`config.mk`:
```
export PLATFORM = asap7
export DESIGN_NAME = axi4_burst_master
export DESIGN_NICKNAME = d
export VERILOG_FILES = /design/src/rtl/axi4_burst_master.sv
export SDC_FILE = /design/constraint.sdc
export NUM_CORES = 1
export LEC_CHECK = 0
export BUFFER_PORTS_ARGS = -buffer_cell BUFx2_ASAP7_75t_R
export CAP_MARGIN = 20
export CORE_AREA = 0.5 0.5 11.2 11.4
export CORNER = BC
export CTS_CLUSTER_DIAMETER = 5
export CTS_CLUSTER_SIZE = 14
export DETAILED_ROUTE_END_ITERATION = 12
export DIE_AREA = 0 0 11.7 11.9
export HOLD_SLACK_MARGIN = 15.0
export PLACE_DENSITY = 0.74
export SETUP_SLACK_MARGIN = 20.0
export SLEW_MARGIN = 10
export SYNTH_ARGS = -nofsm -noshare
export SYNTH_HDL_FRONTEND = slang
export SYNTH_SLANG_ARGS = --single-unit
```
`constraint.sdc`:
```
# times in ps, capacitances in fF
create_clock -name ACLK -period 190 [get_ports ACLK]
set_input_delay 9.5 -clock ACLK [delete_from_list [all_inputs] [get_ports ACLK]]
set_output_delay 9.5 -clock ACLK [all_outputs]
set_load 3 [all_outputs]
```
`src/rtl/axi4_burst_master.sv`:
```
// AXI4 self-test master: writes one INCR burst of SEED+i, waits for B, reads the
// burst back and flags any response, data or RLAST-placement error (sticky).
module axi4_burst_master #(
  parameter int unsigned       ADDR_W    = 32,
  parameter int unsigned       DATA_W    = 32,
  parameter int unsigned       BURST_LEN = 8,
  parameter logic [ADDR_W-1:0] BASE_ADDR = 32'h0000_0004,
  parameter logic [31:0]       SEED      = 32'h1234_5678
) (
  input  logic                  ACLK,
  input  logic                  ARESETn,
  input  logic                  start,
  output logic                  done,
  output logic                  error,
  output logic [ADDR_W-1:0]     M_AXI_AWADDR,
  output logic [7:0]            M_AXI_AWLEN,
  output logic [2:0]            M_AXI_AWSIZE,
  output logic [1:0]            M_AXI_AWBURST,
  output logic                  M_AXI_AWVALID,
  input  logic                  M_AXI_AWREADY,
  output logic [DATA_W-1:0]     M_AXI_WDATA,
  output logic [DATA_W/8-1:0]   M_AXI_WSTRB,
  output logic                  M_AXI_WLAST,
  output logic                  M_AXI_WVALID,
  input  logic                  M_AXI_WREADY,
  input  logic [1:0]            M_AXI_BRESP,
  input  logic                  M_AXI_BVALID,
  output logic                  M_AXI_BREADY,
  output logic [ADDR_W-1:0]     M_AXI_ARADDR,
  output logic [7:0]            M_AXI_ARLEN,
  output logic [2:0]            M_AXI_ARSIZE,
  output logic [1:0]            M_AXI_ARBURST,
  output logic                  M_AXI_ARVALID,
  input  logic                  M_AXI_ARREADY,
  input  logic [DATA_W-1:0]     M_AXI_RDATA,
  input  logic [1:0]            M_AXI_RRESP,
  input  logic                  M_AXI_RLAST,
  input  logic                  M_AXI_RVALID,
  output logic                  M_AXI_RREADY
);

  localparam logic [2:0]        SIZE      = 3'($clog2(DATA_W / 8));
  localparam logic [7:0]        LEN       = 8'(BURST_LEN - 1);
  localparam logic [8:0]        LAST_BEAT = 9'(BURST_LEN - 1);
  localparam logic [DATA_W-1:0] SEED_D    = DATA_W'(SEED);

  localparam logic [2:0] S_IDLE   = 3'd0;
  localparam logic [2:0] S_WRITE  = 3'd1;
  localparam logic [2:0] S_WAIT_B = 3'd2;
  localparam logic [2:0] S_READ_A = 3'd3;
  localparam logic [2:0] S_READ_D = 3'd4;
  localparam logic [2:0] S_DONE   = 3'd5;

  logic [2:0]        r_state;
  logic [ADDR_W-1:0] r_awaddr;
  logic [ADDR_W-1:0] r_araddr;
  logic              r_awvalid;
  logic              r_wvalid;
  logic              r_wlast;
  logic [DATA_W-1:0] r_wdata;
  logic [8:0]        r_wbeat;
  logic              r_aw_done;
  logic              r_w_done;
  logic              r_bready;
  logic              r_arvalid;
  logic              r_rready;
  logic [8:0]        r_rbeat;
  logic              r_done;
  logic              r_error;

  logic              w_aw_hs;
  logic              w_w_hs;
  logic              w_aw_fin;
  logic              w_w_fin;
  logic              w_r_hs;
  logic [8:0]        w_wbeat_nx;
  logic [DATA_W-1:0] w_rexp;
  logic              w_rbad;

  assign w_aw_hs    = r_awvalid & M_AXI_AWREADY;
  assign w_w_hs     = r_wvalid & M_AXI_WREADY;
  // AW and W complete independently; either may arrive first or in the same cycle
  assign w_aw_fin   = r_aw_done | w_aw_hs;
  assign w_w_fin    = r_w_done | (w_w_hs & r_wlast);
  assign w_r_hs     = M_AXI_RVALID & r_rready;
  assign w_wbeat_nx = r_wbeat + 9'd1;
  assign w_rexp     = SEED_D + DATA_W'(r_rbeat);
  assign w_rbad     = (M_AXI_RDATA != w_rexp) | (M_AXI_RRESP != 2'b00) |
                      (M_AXI_RLAST != (r_rbeat == LAST_BEAT));

  always_ff @(posedge ACLK or negedge ARESETn) begin
    if (!ARESETn) begin
      r_state   <= S_IDLE;
      r_awaddr  <= '0;
      r_araddr  <= '0;
      r_awvalid <= 1'b0;
      r_wvalid  <= 1'b0;
      r_wlast   <= 1'b0;
      r_wdata   <= '0;
      r_wbeat   <= '0;
      r_aw_done <= 1'b0;
      r_w_done  <= 1'b0;
      r_bready  <= 1'b0;
      r_arvalid <= 1'b0;
      r_rready  <= 1'b0;
      r_rbeat   <= '0;
      r_done    <= 1'b0;
      r_error   <= 1'b0;
    end else begin
      case (r_state)
        S_IDLE, S_DONE: begin
          if (start) begin
            r_done    <= 1'b0;
            r_error   <= 1'b0;
            r_awaddr  <= BASE_ADDR;
            r_araddr  <= BASE_ADDR;
            r_awvalid <= 1'b1;
            r_wvalid  <= 1'b1;
            r_wdata   <= SEED_D;
            r_wlast   <= (BURST_LEN == 1);
            r_wbeat   <= '0;
            r_aw_done <= 1'b0;
            r_w_done  <= 1'b0;
            r_state   <= S_WRITE;
          end
        end
        S_WRITE: begin
          if (w_aw_hs) begin
            r_awvalid <= 1'b0;
            r_aw_done <= 1'b1;
          end
          if (w_w_hs) begin
            if (r_wlast) begin
              r_wvalid <= 1'b0;
              r_wlast  <= 1'b0;
              r_w_done <= 1'b1;
            end else begin
              r_wbeat <= w_wbeat_nx;
              r_wdata <= SEED_D + DATA_W'(w_wbeat_nx);
              r_wlast <= (w_wbeat_nx == LAST_BEAT);
            end
          end
          if (w_aw_fin && w_w_fin) begin
            r_bready  <= 1'b1;
            r_aw_done <= 1'b0;
            r_w_done  <= 1'b0;
            r_state   <= S_WAIT_B;
          end
        end
        S_WAIT_B: begin
          if (M_AXI_BVALID) begin
            r_bready  <= 1'b0;
            r_error   <= r_error | (M_AXI_BRESP != 2'b00);
            r_arvalid <= 1'b1;
            r_state   <= S_READ_A;
          end
        end
        S_READ_A: begin
          if (M_AXI_ARREADY) begin
            r_arvalid <= 1'b0;
            r_rready  <= 1'b1;
            r_rbeat   <= '0;
            r_state   <= S_READ_D;
          end
        end
        S_READ_D: begin
          if (w_r_hs) begin
            r_error <= r_error | w_rbad;
            r_rbeat <= r_rbeat + 9'd1;
            // an early RLAST or a missing one both end the burst; w_rbad records why
            if (M_AXI_RLAST || (r_rbeat == LAST_BEAT)) begin
              r_rready <= 1'b0;
              r_done   <= 1'b1;
              r_state  <= S_DONE;
            end
          end
        end
        default: r_state <= S_IDLE;
      endcase
    end
  end

  assign done          = r_done;
  assign error         = r_error;
  assign M_AXI_AWADDR  = r_awaddr;
  assign M_AXI_AWLEN   = LEN;
  assign M_AXI_AWSIZE  = SIZE;
  assign M_AXI_AWBURST = 2'b01;
  assign M_AXI_AWVALID = r_awvalid;
  assign M_AXI_WDATA   = r_wdata;
  assign M_AXI_WSTRB   = '1;
  assign M_AXI_WLAST   = r_wlast;
  assign M_AXI_WVALID  = r_wvalid;
  assign M_AXI_BREADY  = r_bready;
  assign M_AXI_ARADDR  = r_araddr;
  assign M_AXI_ARLEN   = LEN;
  assign M_AXI_ARSIZE  = SIZE;
  assign M_AXI_ARBURST = 2'b01;
  assign M_AXI_ARVALID = r_arvalid;
  assign M_AXI_RREADY  = r_rready;

endmodule
```
Word-level counts from Yosys, hierarchy flattened
Cells that the tools add are included.
Widths: inputs -> output; s select.

storage, ports and cells
  flip-flop bits (word level) = 64
  input bits = 45
  output and inout bits = 134
  logic and storage cells = 128

operators by class
  reductions and logical operators = 26
  bitwise gates (word level) = 10
  equality and inequality tests = 22
  add/subtract/negate cells = 4
  multiplexer cells = 51

operators by type and width
  kind                   number
  $mux 32                3
  $pmux 32 s2            1
  $add 29x9->30 const A  2
  $mux 9                 5
  $pmux 9 s2             2
  $ne 32x30->1           1
  $reduce_and 4->1       6
  $mux 1                 23
  $ne 2x2->1 const B     10
  $add 9x1->9 const B    2
  $eq 9x3->1 const B     2
  $mux 3                 6
  $pmux 1 s2             9
  $reduce_and 3->1       6
  $pmux 3 s5             1
  $reduce_bool 2->1      7
  $ne 3x3->1 const B     3
  $eq 3x2->1 const B     2
  $eq 3x3->1 const B     2
  $or 1x1->1             6
  $reduce_and 6->1       1
  $and 1x1->1            4
  $eq 3x1->1 const B     1
  $logic_not 3->1        1
  other kinds (7)        7

Logic depth before layout (Yosys ltp)
Gate-level depths: netlist of the first run.

  word-level depth = 7
  depth in mapped cells = 8
  depth with buffers taken out = 6

Least setup slack after synthesis of the first run
Ideal clock, no wire load.

  path kind = register to register
  start point = reg r_state[0]
  end point = reg r_wbeat[4]
  data required time = 175.1 ps
  slack = -20.8 ps
  setup time = 14.9 ps
  buffers on the path = 1
  clock period less this slack = 210.8 ps
  cell stages (with the launch flop) = 8
  data arrival time = 195.9 ps
  cells stage by stage = DFFASRHQNx1 BUFx2 INVx2 AND3x1 AND4x1 OA21x2 OR2x2 AO32x1

on the way
  longest elaborated chain between the ends = 4
  elaborated cells between the ends (all ways) = 10
  those cells by class = eq/ne: 5; mux: 1; reduce/logical: 4

ends and longest elaborated chain
  what                                                       RTL line  RTL
  from (decl)                                                54        logic [2:0] r_state;
  from (signal assigned)                                     93        r_state <= S_IDLE;
  from (signal assigned)                                     124       r_state <= S_WRITE;
  from (signal assigned)                                     147       r_state <= S_WAIT_B;
  $eq 3x3->1 or $logic_not 3->1 (tied branches)              110       case (r_state)
  $reduce_or 2->1                                            110
  $ne 2x2->1 (no line) or $reduce_bool 2->1 (tied branches)  -
  $reduce_and 4->1 (no line)                                 -
  to (signal assigned)                                       138       r_wbeat <= w_wbeat_nx;
  to (decl)                                                  61        logic [8:0] r_wbeat;

Parallel ways exist; a longest one is shown, timed or not.
A chain may end at the register's enable or synchronous reset.

Worst setup path after layout of the first run
  start point = reg r_state[2]
  end point = reg r_rbeat[7]

on the way
  longest elaborated chain between the ends = 3
  elaborated cells between the ends (all ways) = 7
  those cells by class = eq/ne: 4; mux: 1; reduce/logical: 2

ends and longest elaborated chain
  what                                                       RTL line  RTL
  $eq 3x3->1 or $eq 3x2->1 (tied branches)                   110
  $ne 2x2->1 (no line) or $reduce_bool 2->1 (tied branches)  -
  $reduce_and 3->1 (no line)                                 -
  to (signal assigned)                                       169       r_rbeat <= r_rbeat + 9'd1;
  to (decl)                                                  67        logic [8:0] r_rbeat;

Parallel ways exist; a longest one is shown, timed or not.

==> results of run 1 <==
[worst paths after layout]
kind,startpoint,end,slack (ps),cells after the start
max in group asynchronous,ARESETn,M_AXI_BREADY,139,4
min in group asynchronous,ARESETn,M_AXI_WDATA[4],22,4
worst max-delay path,r_state[2],r_rbeat[7],-6,7
worst min register to register,M_AXI_BREADY,M_AXI_BREADY,38,1
worst max register to register,r_state[2],r_rbeat[7],-6,7
worst min-delay path,M_AXI_ARREADY,M_AXI_RREADY,18,5
[power by group]
group	total (W)	internal, W	switching (W)
registers	0.000450	0.000382	0.0000682
clock network	0.000199	0.0000740	0.000125
logic	0.00153	0.000790	0.000738
total	0.00218	0.00125	0.000931
[stage by stage]
stage | power (W) | instances | util, % | hold slack, ps | cell area (um^2)
2_1_floorplan | 0.00144 | 556 | - | -7.40 | 55.3
3_3_place_gp | 0.00170 | 627 | 50.2 | 29.5 | 57.6
3_5_place_dp | 0.00172 | 627 | 50.2 | 30.4 | 57.6
4_1_cts | 0.00208 | 673 | 54.3 | 17.8 | 62.4
5_1_grt | 0.00225 | 680 | 55.3 | 17.9 | 63.6
6_report | 0.00218 | 680 | 55.3 | 17.7 | 63.6
[tightest hold or removal path, cell delays in order]
cell and delay, ps:
BUFx2 10, BUFx2 12, BUFx2 13, BUFx2 14, AO32x1 17
[flip-flops by register name (all words and copies together) (netlist names)]
register / cells
M_AXI_WDATA: 9
r_rbeat: 9
r_wbeat: 9
r_state: 3
M_AXI_ARVALID: 1
M_AXI_AWADDR: 1
M_AXI_AWVALID: 1
M_AXI_BREADY: 1
M_AXI_RREADY: 1
M_AXI_WLAST: 1
M_AXI_WVALID: 1
done: 1
error: 1
r_aw_done: 1
r_w_done: 1
[area by class of cell]
cell class / count / area share, %
Clock buffer: 5 / 0.803
Clock inverter: 3 / 0.413
Inverter: 45 / 3.33
Multi-Input combinational cell: 196 / 34.6
Sequential cell: 41 / 24.4
Tap cell: 80 / 3.67
Tie cell: 146 / 10.0
Timing Repair Buffer: 164 / 22.7
[Yosys cell counts (3+ instances only)]
cell type	count
BUFx2	126
INVx1	43
DFFASRHQNx1	41
NAND2x1	22
AND3x1	20
AO21x1	16
AND2x2	13
XNOR2x2	11
OAI21x1	10
OR3x1	10
AOI21x1	9
NOR2x1	9
OA21x2	9
OR2x2	7
OR4x1	7
AND4x1	6
AOI22x1	6
XOR2x2	6
AO32x1	5
AO22x1	4
OR5x1	4
AND5x1	3
AOI211x1	3
NOR3x1	3
OA31x2	3
OAI22x1	3
[routing by layer]
metal	track usage (%)	vias to the layer above	routed length, um
M2	17.3	1993	321
M7	0	-	0
M3	18.5	290	506
M1	-	1475	-
M4	2.03	119	82
M5	3.19	0	57
M6	0	0	0
[cells by family (layout without fill, tap and decap cells)]
| logic type | Yosys count | after routing |
|---|---|---|
| and+or+nand+nor | 104 | 104 |
| DFF | 41 | 41 |
| AOI/OAI and AO/OA | 73 | 73 |
| other | 2 | 146 |
| buffers and inverters | 173 | 217 |
| xor gates and xnor gates | 17 | 17 |
| adders and majority gates | 2 | 2 |
[timing repair]
action / 4_1_cts / 5_1_grt
endpoints found under the setup margin: 38 / 41
gates resized for setup: 17 / 17
pin swaps: 30 / 19
hold buffers: 20 / 0
setup buffers: 18 / 7
hold endpoints to repair: 59 / 0
==> reports/metrics.cfg, run 1 <==
[setup_path]
crit_path_top_delay_cell=DFFASRHQNx1
path_class=reg2reg
cpMostUsedCell=OR4x1
cpPeakStageDelay_ps=45
cp.arrival_ps=228
cp_num_buf_inv=2
critical_path.top_delay_family=simple AND/OR/NAND/NOR gates
cp-start-kind=flip-flop
end_kind=flip-flop
cp.required_ps=222
path_cells=BUFx6f > INVx5 > OR4x1 > AO21x2 > OR4x1 > NAND2x1 > AND3x1
cp_max_fo=6

[run_status]
status=finished with violations
violations=setup timing

[floorplanning]
ios=179
fp.dieW_um=11.7
core_um2=115
initial_core_util_pct=42.3
die_area_um2=139
rows=40
die_y_um=11.9

[timing]
rsz0062_at_grt=true
skew_ps=3.31
worst_pin_slew_ps=135
slew_viol_final=0
setup_viol=9
setup_slack_ps=-6.33
hold_viol_final=0
fin_crit_sh_pct=103
relSlewSlack_pct=57.8
tns_ps=-26.8
fmax_ghz=5.09
min_period_ps=196

[pwr]
p_leak_nw=37.2
p_per_area_nw_per_um2=34200
vdd_drop_max_mv=17.0

[routing]
finalWirelength_um=968
drt_first_iter_violations=67
firstDrtPassIters=2
drc=0
routedWlPerCell_um=1.42
viasPerCell=5.70
antenna_left=0
vias=3877

[hold_path]
hold_path_class=in2reg

[cells_and_area]
drive_gt1_share_pct=40.7
layout_common_cells=92 x BUFx2, 91 x TIELOx1, 55 x TIEHIx1, 52 x BUFx3, 41 x DFFASRHQNx1
diodes=0
register_area_um2=15.5
fillers=598
fin_nets=644
layout_commonest_cell=BUFx2
multi_input_area_um2=22.0
area_growth_pct=30.9

[synth]
synth_compound_area_share_pct=18.0
synth_ff_type=DFFASRHQNx1
synth_seq_cells=41
synth_xor_area_share_pct=5.61
synth_area_um2=48.6
synth_comb_area_leader=buffers and inverters
async_reset_ff_share_pct=100
synthAdderAreaFrac_pct=0.540
syn_avg_cell_area_um2=0.118
yosys.area_share.simple_pct=20.0
synthTopCellsByArea=DFFASRHQNx1 32%, BUFx2 19%, NAND2x1 4.0%
syn_inst=412
synth_cell_types=35
yosysSeqAreaShare_pct=32.0
yosysTopAreaCell=DFFASRHQNx1
synth_warnings=1
synth_top_area_share_pct=32.0

[place]
dp_hpwl_um=770
routabilityCongestion=0.551
port_buffers=73
dpl_worst_slack_ps=-4.36

[global_routing]
grt_first_pass_wirelength_um=1550
overflow=0
grt_pass1_vias=3778
grt_use_total_pct=8.44
grt_max_degree=42

[clock_tree]
numCtsBuffers=5
cts-root-buf=BUFx4
clockBufferDepth=2
cts.sinks=41
cts_tree=done
ctsHtreeMaxLevel=2
insertion_delay_ps=44
clk_pin_slew_worst_paths_ps=21

[flow_run]
maxCapViolations=0

No activity file was read; power rests on OpenSTA's default activity.
==> inputs of run 2 (changes only) <==
Settings changed: RECOVER_POWER set to 25, SKIP_LAST_GASP set to 1.
==> reports/metrics.cfg, run 2 (synthesis results as in run 1) <==
[pwr]
p_comb_share_pct=70.1
vdd_drop_max_mv=17.0
clkPwrFrac_pct=9.1
finalPower_w=0.00216
power.internal_w=0.00124
switching_power_w=0.000927
seqPwrFrac_pct=20.8
swShare_pct=42.8
p_per_area_nw_per_um2=34100
p_leak_nw=37.1

[clock_tree]
clk_pin_slew_worst_paths_ps=21
clockBufferDepth=2
cts_tree=done
cts.sinks=41
cts-root-buf=BUFx4
ctsHtreeMaxLevel=2
numCtsBuffers=5
insertion_delay_ps=44

[place]
port_buffers=73
placed_cells=627
dp_hpwl_um=770
postPlaceCellArea_um2=57.6
routabilityCongestion=0.551
dpl_worst_slack_ps=-4.36

[cells_and_area]
finalInstanceArea_um2=63.5
diodes=0
layout_commonest_cell=BUFx2
post_layout_nonfiller_instances=679
drive_gt1_share_pct=40.4
layout_common_cells=92 x BUFx2, 91 x TIELOx1, 55 x TIEHIx1, 50 x BUFx3, 41 x DFFASRHQNx1
fillers=602
area_growth_pct=30.7
fin_nets=643

[setup_path]
cp_num_buf_inv=2
cp.arrival_ps=228
critical_path.top_delay_family=simple AND/OR/NAND/NOR gates
crit_path_top_delay_cell=DFFASRHQNx1
cpPeakStageDelay_ps=45
ff2ff_path_depth=7
path_depth=7
path_cells=BUFx6f > INVx5 > OR4x1 > AO21x2 > OR4x1 > NAND2x1 > AND3x1
cp-start-kind=flip-flop
cp_max_fo=6
end_kind=flip-flop
cpMostUsedCell=OR4x1
cp.required_ps=221
path_class=reg2reg

[global_routing]
grt_first_pass_wirelength_um=1540
grt_use_total_pct=8.41
overflow=0
grt_pass1_vias=3778
grt_max_degree=42

[hold_path]
hold_depth=5
hold_path_class=in2reg

[timing]
min_period_ps=196
rsz0062_at_grt=true
fmax_ghz=5.09
setup_slack_ps=-6.39
slew_viol_final=0
fin_crit_sh_pct=103
skew_ps=3.38
relSlewSlack_pct=57.9
worst_pin_slew_ps=135
setup_viol=10
hold_viol_final=0

[floorplanning]
fp.dieW_um=11.7
initial_core_util_pct=42.3
rows=40
die_y_um=11.9
ios=179
core_um2=115
die_area_um2=139

[routing]
drc=0
vias=3888
viasPerCell=5.73
drt_first_iter_violations=77
routedWlPerCell_um=1.43
antenna_left=0
finalWirelength_um=971
firstDrtPassIters=2

[run_status]
violations=setup timing
status=finished with violations

[flow_run]
maxCapViolations=0

## run 2: changes by cell type in the layout (fill, tap and decap cells not counted)
cell | previous run | this run
BUFx3 | 52 | 50
BUFx4f | 0 | 1
INVx1 | 39 | 40
INVx2 | 4 | 3
## run 2: stage by stage
stage          utilization (%)  hold slack, ps  setup TNS [ps]
2_1_floorplan                -           -7.40           -60.7
5_1_grt                   55.3            18.3           -79.5
4_1_cts                   54.2            17.8           -20.3
6_report                  55.3            18.3           -29.8
3_5_place_dp              50.2            30.4           -8.58
3_3_place_gp              50.2            29.5           -1.07
## run 2: worst paths after layout
check                                    from        endpoint  slack, ps
worst max-delay path               r_state[2]      r_rbeat[7]         -6
worst min-delay path            M_AXI_ARREADY    M_AXI_RREADY         18
worst max register to register     r_state[2]      r_rbeat[7]         -6
worst min register to register   M_AXI_BREADY    M_AXI_BREADY         38
max in group asynchronous             ARESETn    M_AXI_BREADY        140
min in group asynchronous             ARESETn  M_AXI_WDATA[3]         22
## run 2: final cells by class
class                   instances  area (um^2)  area share [%]
multi-input cells             196         22.0            34.7
flip-flops and latches         41         15.5            24.5
repair buffers                163         14.3            22.6
tie cells                     146         6.39            10.1
well taps                      80         2.33            3.67
inverters                      45         2.10            3.31
clock buffers                   5        0.510           0.804
clock inverters                 3        0.262           0.413
## run 2: metal layers
metal | wire, um | up-vias | part of all wire [%] | GRT usage (%)
M1 | - | 1473 | - | -
M2 | 323 | 2000 | 33 | 17.3
M3 | 506 | 296 | 52 | 18.4
M4 | 83 | 119 | 8.5 | 2.03
M5 | 57 | 0 | 5.9 | 3.19
M6 | 0 | 0 | 0 | 0
M7 | 0 | - | 0 | 0
## run 2: repair_timing
item | in CTS | in global routing
setup buffers | 18 | 6
hold buffers | 20 | 0
setup endpoints to repair | 38 | 41
hold endpoints to repair | 59 | 0
pin swaps | 28 | 15
gates resized for setup | 14 | 20
## run 2: power by group through the flow
| stage | logic [W] | registers (W) | clock network [W] |
|---|---|---|---|
| finish | 0.00152 | 0.000450 | 0.000197 |
| global route | 0.00157 | 0.000456 | 0.000209 |
| CTS | 0.00142 | 0.000451 | 0.000200 |
| detailed placement | 0.00126 | 0.000460 | 0 |
| global placement | 0.00124 | 0.000459 | 0 |
| floorplan | 0.000979 | 0.000461 | 0 |
## run 2: worst min-delay path, cell delays in order
cell	delay, ps
BUFx2	10
BUFx2	12
BUFx2	13
BUFx2	14
AO32x1	17
